`config.mk`:
```
export PLATFORM = asap7
export DESIGN_NAME = kim_counter_mc_flat
export DESIGN_NICKNAME = d
export VERILOG_FILES = /design/src/rtl/kim_counter_mc_if.sv /design/src/rtl/kim_counter_mc.sv /design/src/flat_wrapper.sv
export SDC_FILE = /design/constraint.sdc
export NUM_CORES = 1
export LEC_CHECK = 0
export BUFFER_PORTS_ARGS = -buffer_cell BUFx3_ASAP7_75t_R
export CORE_MARGIN = 1
export CORE_UTILIZATION = 40
export CORNER = BC
export CTS_CLUSTER_DIAMETER = 25
export DETAILED_ROUTE_END_ITERATION = 10
export GPL_ROUTABILITY_DRIVEN = 1
export PLACE_DENSITY = 0.71
export SETUP_SLACK_MARGIN = 20.0
export SLEW_MARGIN = 20
export SYNTH_ARGS = -nofsm -noshare
export SYNTH_HDL_FRONTEND = slang
export SYNTH_SLANG_ARGS = --single-unit
```
`constraint.sdc`:
```
# times in ps, capacitances in fF
create_clock -name clk -period 250 [get_ports clk]
set_input_delay 25 -clock clk [delete_from_list [all_inputs] [get_ports clk]]
set_output_delay 25 -clock clk [all_outputs]
set_load 0.5 [all_outputs]
```
`src/rtl/kim_counter_mc_if.sv`:
```
// rtl/kim_counter_mc_if.sv - control/status bundle for the multi-channel counter
interface kim_counter_mc_if #(
  parameter int NUM_CH         = 4,
  parameter int CNT_DATA_WIDTH = 7
);
  logic [NUM_CH-1:0]                start;
  logic [NUM_CH-1:0]                stop;
  logic [NUM_CH-1:0]                hold;
  logic [NUM_CH-1:0]                mode;
  logic [NUM_CH*CNT_DATA_WIDTH-1:0] cnt_val;
  logic [NUM_CH*CNT_DATA_WIDTH-1:0] c_cnt_o;
  logic [NUM_CH-1:0]                run_o;
  logic [NUM_CH-1:0]                done_o;
  logic [NUM_CH-1:0]                err_o;
  logic                             any_done_o;

  modport master (
    output start, stop, hold, mode, cnt_val,
    input  c_cnt_o, run_o, done_o, err_o, any_done_o
  );

  modport slave (
    input  start, stop, hold, mode, cnt_val,
    output c_cnt_o, run_o, done_o, err_o, any_done_o
  );
endinterface

```
`src/rtl/kim_counter_mc.sv`:
```
// rtl/kim_counter_mc.sv - independent per-channel one-shot/periodic counters
module kim_counter_mc #(
  parameter int NUM_CH         = 4,
  parameter int CNT_DATA_WIDTH = 7
) (
  input  logic                  clk,
  input  logic                  rst_n,
  kim_counter_mc_if.slave       bus
);

  localparam int W = CNT_DATA_WIDTH;
  localparam logic [W-1:0] ONE = W'(1);

  typedef enum logic [1:0] {
    S_IDLE = 2'd0,
    S_RUN  = 2'd1,
    S_DONE = 2'd2
  } state_t;

  state_t            r_state     [NUM_CH];
  state_t            w_state_nxt [NUM_CH];
  logic [W-1:0]      r_cnt       [NUM_CH];
  logic [W-1:0]      w_cnt_nxt   [NUM_CH];
  logic [W-1:0]      r_val       [NUM_CH];
  logic [W-1:0]      w_val_nxt   [NUM_CH];
  logic [W-1:0]      w_cnt_in    [NUM_CH];
  logic [NUM_CH-1:0] r_mode;
  logic [NUM_CH-1:0] w_mode_nxt;
  logic [NUM_CH-1:0] r_err;
  logic [NUM_CH-1:0] w_err_nxt;

  logic [NUM_CH*W-1:0] w_cnt_packed;
  logic [NUM_CH-1:0]   w_run;
  logic [NUM_CH-1:0]   w_done;

  // unpack the per-channel terminal values
  always_comb begin
    for (int i = 0; i < NUM_CH; i++) begin
      w_cnt_in[i] = bus.cnt_val[i*W +: W];
    end
  end

  // per-channel next state: stop beats hold and terminal count; a zero terminal flags an error
  always_comb begin
    for (int i = 0; i < NUM_CH; i++) begin
      w_state_nxt[i] = r_state[i];
      w_cnt_nxt[i]   = r_cnt[i];
      w_val_nxt[i]   = r_val[i];
      w_mode_nxt[i]  = r_mode[i];
      w_err_nxt[i]   = 1'b0;
      case (r_state[i])
        S_IDLE: begin
          if (bus.start[i] && !bus.stop[i]) begin
            if (w_cnt_in[i] == '0) begin
              w_err_nxt[i] = 1'b1;
            end else begin
              w_state_nxt[i] = S_RUN;
              w_cnt_nxt[i]   = '0;
              w_val_nxt[i]   = w_cnt_in[i];
              w_mode_nxt[i]  = bus.mode[i];
            end
          end
        end
        S_RUN: begin
          if (bus.stop[i]) begin
            w_state_nxt[i] = S_IDLE;
            w_cnt_nxt[i]   = '0;
          end else if (!bus.hold[i]) begin
            if (r_cnt[i] == (r_val[i] - ONE)) begin
              w_state_nxt[i] = S_DONE;
              w_cnt_nxt[i]   = '0;
            end else begin
              w_cnt_nxt[i] = r_cnt[i] + ONE;
            end
          end
        end
        S_DONE: begin
          w_cnt_nxt[i] = '0;
          if (bus.stop[i]) begin
            w_state_nxt[i] = S_IDLE;
          end else if (r_mode[i]) begin
            w_state_nxt[i] = S_RUN;
          end else begin
            w_state_nxt[i] = S_IDLE;
          end
        end
        default: begin
          w_state_nxt[i] = S_IDLE;
          w_cnt_nxt[i]   = '0;
        end
      endcase
    end
  end

  // state, count, captured terminal/mode and error pulse registers
  always_ff @(posedge clk or negedge rst_n) begin
    if (!rst_n) begin
      for (int i = 0; i < NUM_CH; i++) begin
        r_state[i] <= S_IDLE;
        r_cnt[i]   <= '0;
        r_val[i]   <= '0;
      end
      r_mode <= '0;
      r_err  <= '0;
    end else begin
      for (int i = 0; i < NUM_CH; i++) begin
        r_state[i] <= w_state_nxt[i];
        r_cnt[i]   <= w_cnt_nxt[i];
        r_val[i]   <= w_val_nxt[i];
      end
      r_mode <= w_mode_nxt;
      r_err  <= w_err_nxt;
    end
  end

  // status outputs decoded from registered state only
  always_comb begin
    w_cnt_packed = '0;
    w_run        = '0;
    w_done       = '0;
    for (int i = 0; i < NUM_CH; i++) begin
      w_cnt_packed[i*W +: W] = r_cnt[i];
      w_run[i]               = (r_state[i] != S_IDLE);
      w_done[i]              = (r_state[i] == S_DONE);
    end
  end

  assign bus.c_cnt_o    = w_cnt_packed;
  assign bus.run_o      = w_run;
  assign bus.done_o     = w_done;
  assign bus.err_o      = r_err;
  assign bus.any_done_o = |w_done;

endmodule

```
`src/flat_wrapper.sv`:
```
// flat-port wrapper written by rule: the top's interface ports become plain ports
module kim_counter_mc_flat 
#(
  parameter int NUM_CH         = 4,
  parameter int CNT_DATA_WIDTH = 7
)
  (clk, rst_n, bus_start, bus_stop, bus_hold, bus_mode, bus_cnt_val, bus_c_cnt_o, bus_run_o, bus_done_o, bus_err_o, bus_any_done_o);
  kim_counter_mc_if #(.NUM_CH(NUM_CH), .CNT_DATA_WIDTH(CNT_DATA_WIDTH)) bus_i ();
  input  logic clk;
  input  logic rst_n;
  input wire logic [$bits(bus_i.start)-1:0] bus_start;
  input wire logic [$bits(bus_i.stop)-1:0] bus_stop;
  input wire logic [$bits(bus_i.hold)-1:0] bus_hold;
  input wire logic [$bits(bus_i.mode)-1:0] bus_mode;
  input wire logic [$bits(bus_i.cnt_val)-1:0] bus_cnt_val;
  output wire logic [$bits(bus_i.c_cnt_o)-1:0] bus_c_cnt_o;
  output wire logic [$bits(bus_i.run_o)-1:0] bus_run_o;
  output wire logic [$bits(bus_i.done_o)-1:0] bus_done_o;
  output wire logic [$bits(bus_i.err_o)-1:0] bus_err_o;
  output wire logic [$bits(bus_i.any_done_o)-1:0] bus_any_done_o;
  assign bus_i.start = bus_start;
  assign bus_i.stop = bus_stop;
  assign bus_i.hold = bus_hold;
  assign bus_i.mode = bus_mode;
  assign bus_i.cnt_val = bus_cnt_val;
  assign bus_c_cnt_o = bus_i.c_cnt_o;
  assign bus_run_o = bus_i.run_o;
  assign bus_done_o = bus_i.done_o;
  assign bus_err_o = bus_i.err_o;
  assign bus_any_done_o = bus_i.any_done_o;
  kim_counter_mc #(.NUM_CH(NUM_CH), .CNT_DATA_WIDTH(CNT_DATA_WIDTH)) u_core (.clk(clk), .rst_n(rst_n), .bus(bus_i));
endmodule
```
==> metrics.md <==
| Metric | Value |
|---|---|
| Status | complete, but fails checks |
| Failing checks | hold timing |
| Routability cong. | 0.535 |
| M3 WL | between 700 and 800 um |
| Die Span Y | 15.0 um |
| Routed WL | roughly 1400 um |
| Die Wd | roughly 15 um |
| Initial core utilization | roughly two fifths |
| Largest stage delay, worst path | roughly 64 ps |
| H-tree Lvls | 3 |
| DRT M2 WL | about 530 um |
| CP endpoint kind | register |
| Vias in the first global route | between 4000 and 5000 |
| Remaining Overflow, GRT | 0 |
| Area Overhead vs Synth | 28.9% |
| Sink Count | 72 |
| Worst path slowest cell | DFFASRHQNx1 |
| Yosys cell types | 43 |
| Die area | 224 sq um |
| RSZ-0062 raised after global routing | false |
| Gate Count Post-Synth | 480 |
| Final Hold Vio Count | 2 |
| Hold WS | -7.12 ps |
| Worst slew pin tran | 210 ps |
| Layout Skew | approximately 4 ps |
| Total track usage | just under 8% |
| Peak VDD IR | 4.93 mV |
| TritonCTS clock tree | built |
| Max Fclk | roughly 4500 MHz |
| Drt pass-1 iters | 4 |
| # IOs | 87 |
| LEAKAGE | 0.0470 uW |
| Final worst path period need | about 220 ps |
| Post-Route Setup TNS | 0 ps |
| Register area | 27.3 sq um |
| Max transition margin | between 30% and 40% |
| DRT antenna net count | 0 |
| Seq/Total Area, Yosys | about two fifths |
| Largest net degree at the start of global routing | 73 |
| #FFs+latches synth | 72 |
| CTS buffer count | 9 |
| CP most frequent cell | AND2x2 |
| Crit Path Class | register to register |
| Worst-Skew Late Latency | about 48 ps |
| Clk root buf | BUFx4 |
| Crit share post-route | 89.3% |
| WP data required | 294 ps |
| Hold WC Path Type | primary input to asynchronous set/reset pin |
| Row Count | 47 |
| Hpwl dp | 1040 um |
| Reg clk slew, reported paths | about 17 ps |
| CORE AREA | approximately 160 sq um |
| CP max FO | 9 |
| Final setup viols | 0 |
| Antenna diodes | 0 |
| Maxcap violations | 0 |
| Drt first-iter violations | between 90 and 100 |
| First-pass GRT wire length | around 2300 um |
| Top_reg_cell synth | DFFASRHQNx1 |
| Worst EP arrival | approximately 270 ps |
| PortBufs | 86 |
| Final count of pins violating max slew | 0 |
| Mapped Area | between 60 and 70 sq um |
| Critical path cell sequence | AND5x1 -> XNOR2x2 -> AND2x2 -> OR5x1 -> AND2x4 -> AND2x2 |
| Flop2flop setup slack | 27 ps |
| Final core utilization | a little over half |
| CTS max path bufs | 2 |
| Wire per inst | roughly 1.7 um |
| # DRC | 0 |
| Fraction of layout cells with a size suffix above 1 | between 30% and 40% |
| CP Launch Type | register |
| Fillers | around 790 |
| Uppermost routed layer | M5 |
| Area of the multi-input gates | around 36 sq um |
| Via count | between 5000 and 6000 |
| NumNets Final | 748 |
| Avg Cell Area, Syn | approximately 0.14 sq um |
| PD cells | about 22000 nW/um^2 |
| Ys Warns | 1 |
| Avg Vias per Cell | approximately 6.4 |
| Fraction of registers with async set/reset | between 90% and 100% |
| M4 WL | 116 um |
## cell families (layout without fill, tap and decap cells)
logic type      after synthesis  in the layout  synth area share [%]
xor+xnor                     38             38                  9.16
buf+inv                      77            233                  5.93
simple gates                201            201                  29.4
fa+ha+maj                     1              1                 0.195
flops                        72             72                  40.5
other cells                   1             72                0.0649
compound gates               90             90                  14.7
## final timing paths
check                                 start                      to  depth (start not counted)
max reg2reg                 u_core.r_val[1]  u_core.bus.c_cnt_o[24]                          6
min reg2reg                u_core.r_val[20]        u_core.r_val[20]                          1
min in group clk            bus_cnt_val[10]        u_core.r_val[17]                          4
max in group asynchronous             rst_n       u_core.r_state[6]                          1
max                         u_core.r_val[1]  u_core.bus.c_cnt_o[24]                          6
min                                   rst_n         u_core.r_val[4]                          1
## power breakdown
| part | switching, uW | internal (uW) | total (uW) |
|---|---|---|---|
| clock | 154 | 225 | 379 |
| combinational | 367 | 480 | 847 |
| sequential | 163 | 483 | 646 |
| total | 685 | 1190 | 1870 |
## cells in the final DEF (no fill, tap or decap), types with 5 or more instances in the layout
master / synthesis / layout
XOR2x2: 8 / 8
OA211x2: 10 / 10
AND2x2: 17 / 17
NOR3x1: 7 / 7
OA21x2: 21 / 21
INVx1: 60 / 60
XNOR2x2: 25 / 25
NAND3x1: 7 / 7
XNOR2x1: 5 / 5
OR3x1: 27 / 27
BUFx3: 7 / 92
OR2x2: 11 / 11
AO21x1: 21 / 21
BUFx4: 0 / 9
NOR2x1: 29 / 29
AND3x1: 31 / 31
AOI21x1: 9 / 9
AND4x1: 8 / 8
DFFASRHQNx1: 72 / 72
OR4x1: 14 / 14
OAI21x1: 16 / 16
BUFx2: 8 / 65
TIEHIx1: 1 / 72
NAND2x1: 32 / 32
## final cells by class
cell class / instances / area share [%]
sequential: 72 / 31.4
timing repair buffer: 156 / 14.6
inverter: 61 / 3.09
tap: 94 / 3.16
multi-input combinational: 330 / 41.5
tie: 72 / 3.63
clock buffer: 16 / 2.55
## flip-flops by register name, summed over array words and instances, names as in the netlist
register            flops
u_core.bus.c_cnt_o     28
u_core.r_val           28
u_core.r_state          8
u_core.bus.err_o        4
u_core.r_mode           4
## synthesized netlist by cell type, types with 2 or more instances
cell type    instances  share of area, %
BUFx2                8              0.87
AND2x4               2              0.43
OR4x1               14               2.1
NAND3x1              7               1.7
XOR2x2               8               1.9
OR3x1               27               3.5
XNOR2x1              5               1.3
OAI21x1             16               2.8
AO22x1               3              0.58
AND2x2              17               2.2
OA21x2              21               3.2
OR5x1                3              0.52
AND3x1              31               4.0
OAI22x1              2              0.43
OA211x2             10               1.7
AND4x1               8               1.2
NAND2x1             32               4.2
NAND2x2              3              0.65
AOI21x1              9               1.6
DFFASRHQNx1         72                41
XNOR2x2             25               6.0
AND5x1               3              0.52
NOR3x1               7               1.7
INVx1               60               3.9
OR2x2               11               1.4
AO221x1              4              0.87
OR3x4                2              0.39
AO21x1              21               2.7
NOR2x1              29               3.8
BUFx3                7              0.91
## critical path: cells and delay by family (launching register included)
| family | cells | cell delay, ps |
|---|---|---|
| XOR/XNOR | 1 | 28 |
| flip-flops | 1 | 64 |
| AND/OR/NAND/NOR | 5 | 127 |
## routing by layer
metal / global-route usage [%] / vias up
M7: 0 / -
M6: 0 / 0
M5: 2.44 / 0
M4: 2.50 / 56
M3: 15.7 / 241
M2: 17.2 / 2798
M1: - / 1995
## timing repair
| action | 4_1_cts | 5_1_grt |
|---|---|---|
| gates resized for setup | 0 | 0 |
| hold endpoints to repair | 38 | 11 |
| hold buffers | 53 | 11 |
| setup buffers | 0 | 1 |
| endpoints found under the setup margin | 0 | 1 |
## metrics by stage
step | cell area (sq um) | instances | total power [uW] | setup WS, ps
after floorplan | 70.5 | 551 | 1340 | 34.2
after global placement | 79.9 | 720 | 1470 | 28.8
after detailed placement | 79.9 | 720 | 1480 | 25.5
after CTS | 85.9 | 789 | 1880 | 23.1
after global routing | 86.8 | 801 | 1940 | 21.6
final | 86.8 | 801 | 1870 | 26.8
Power figures use the tool's default switching activity.
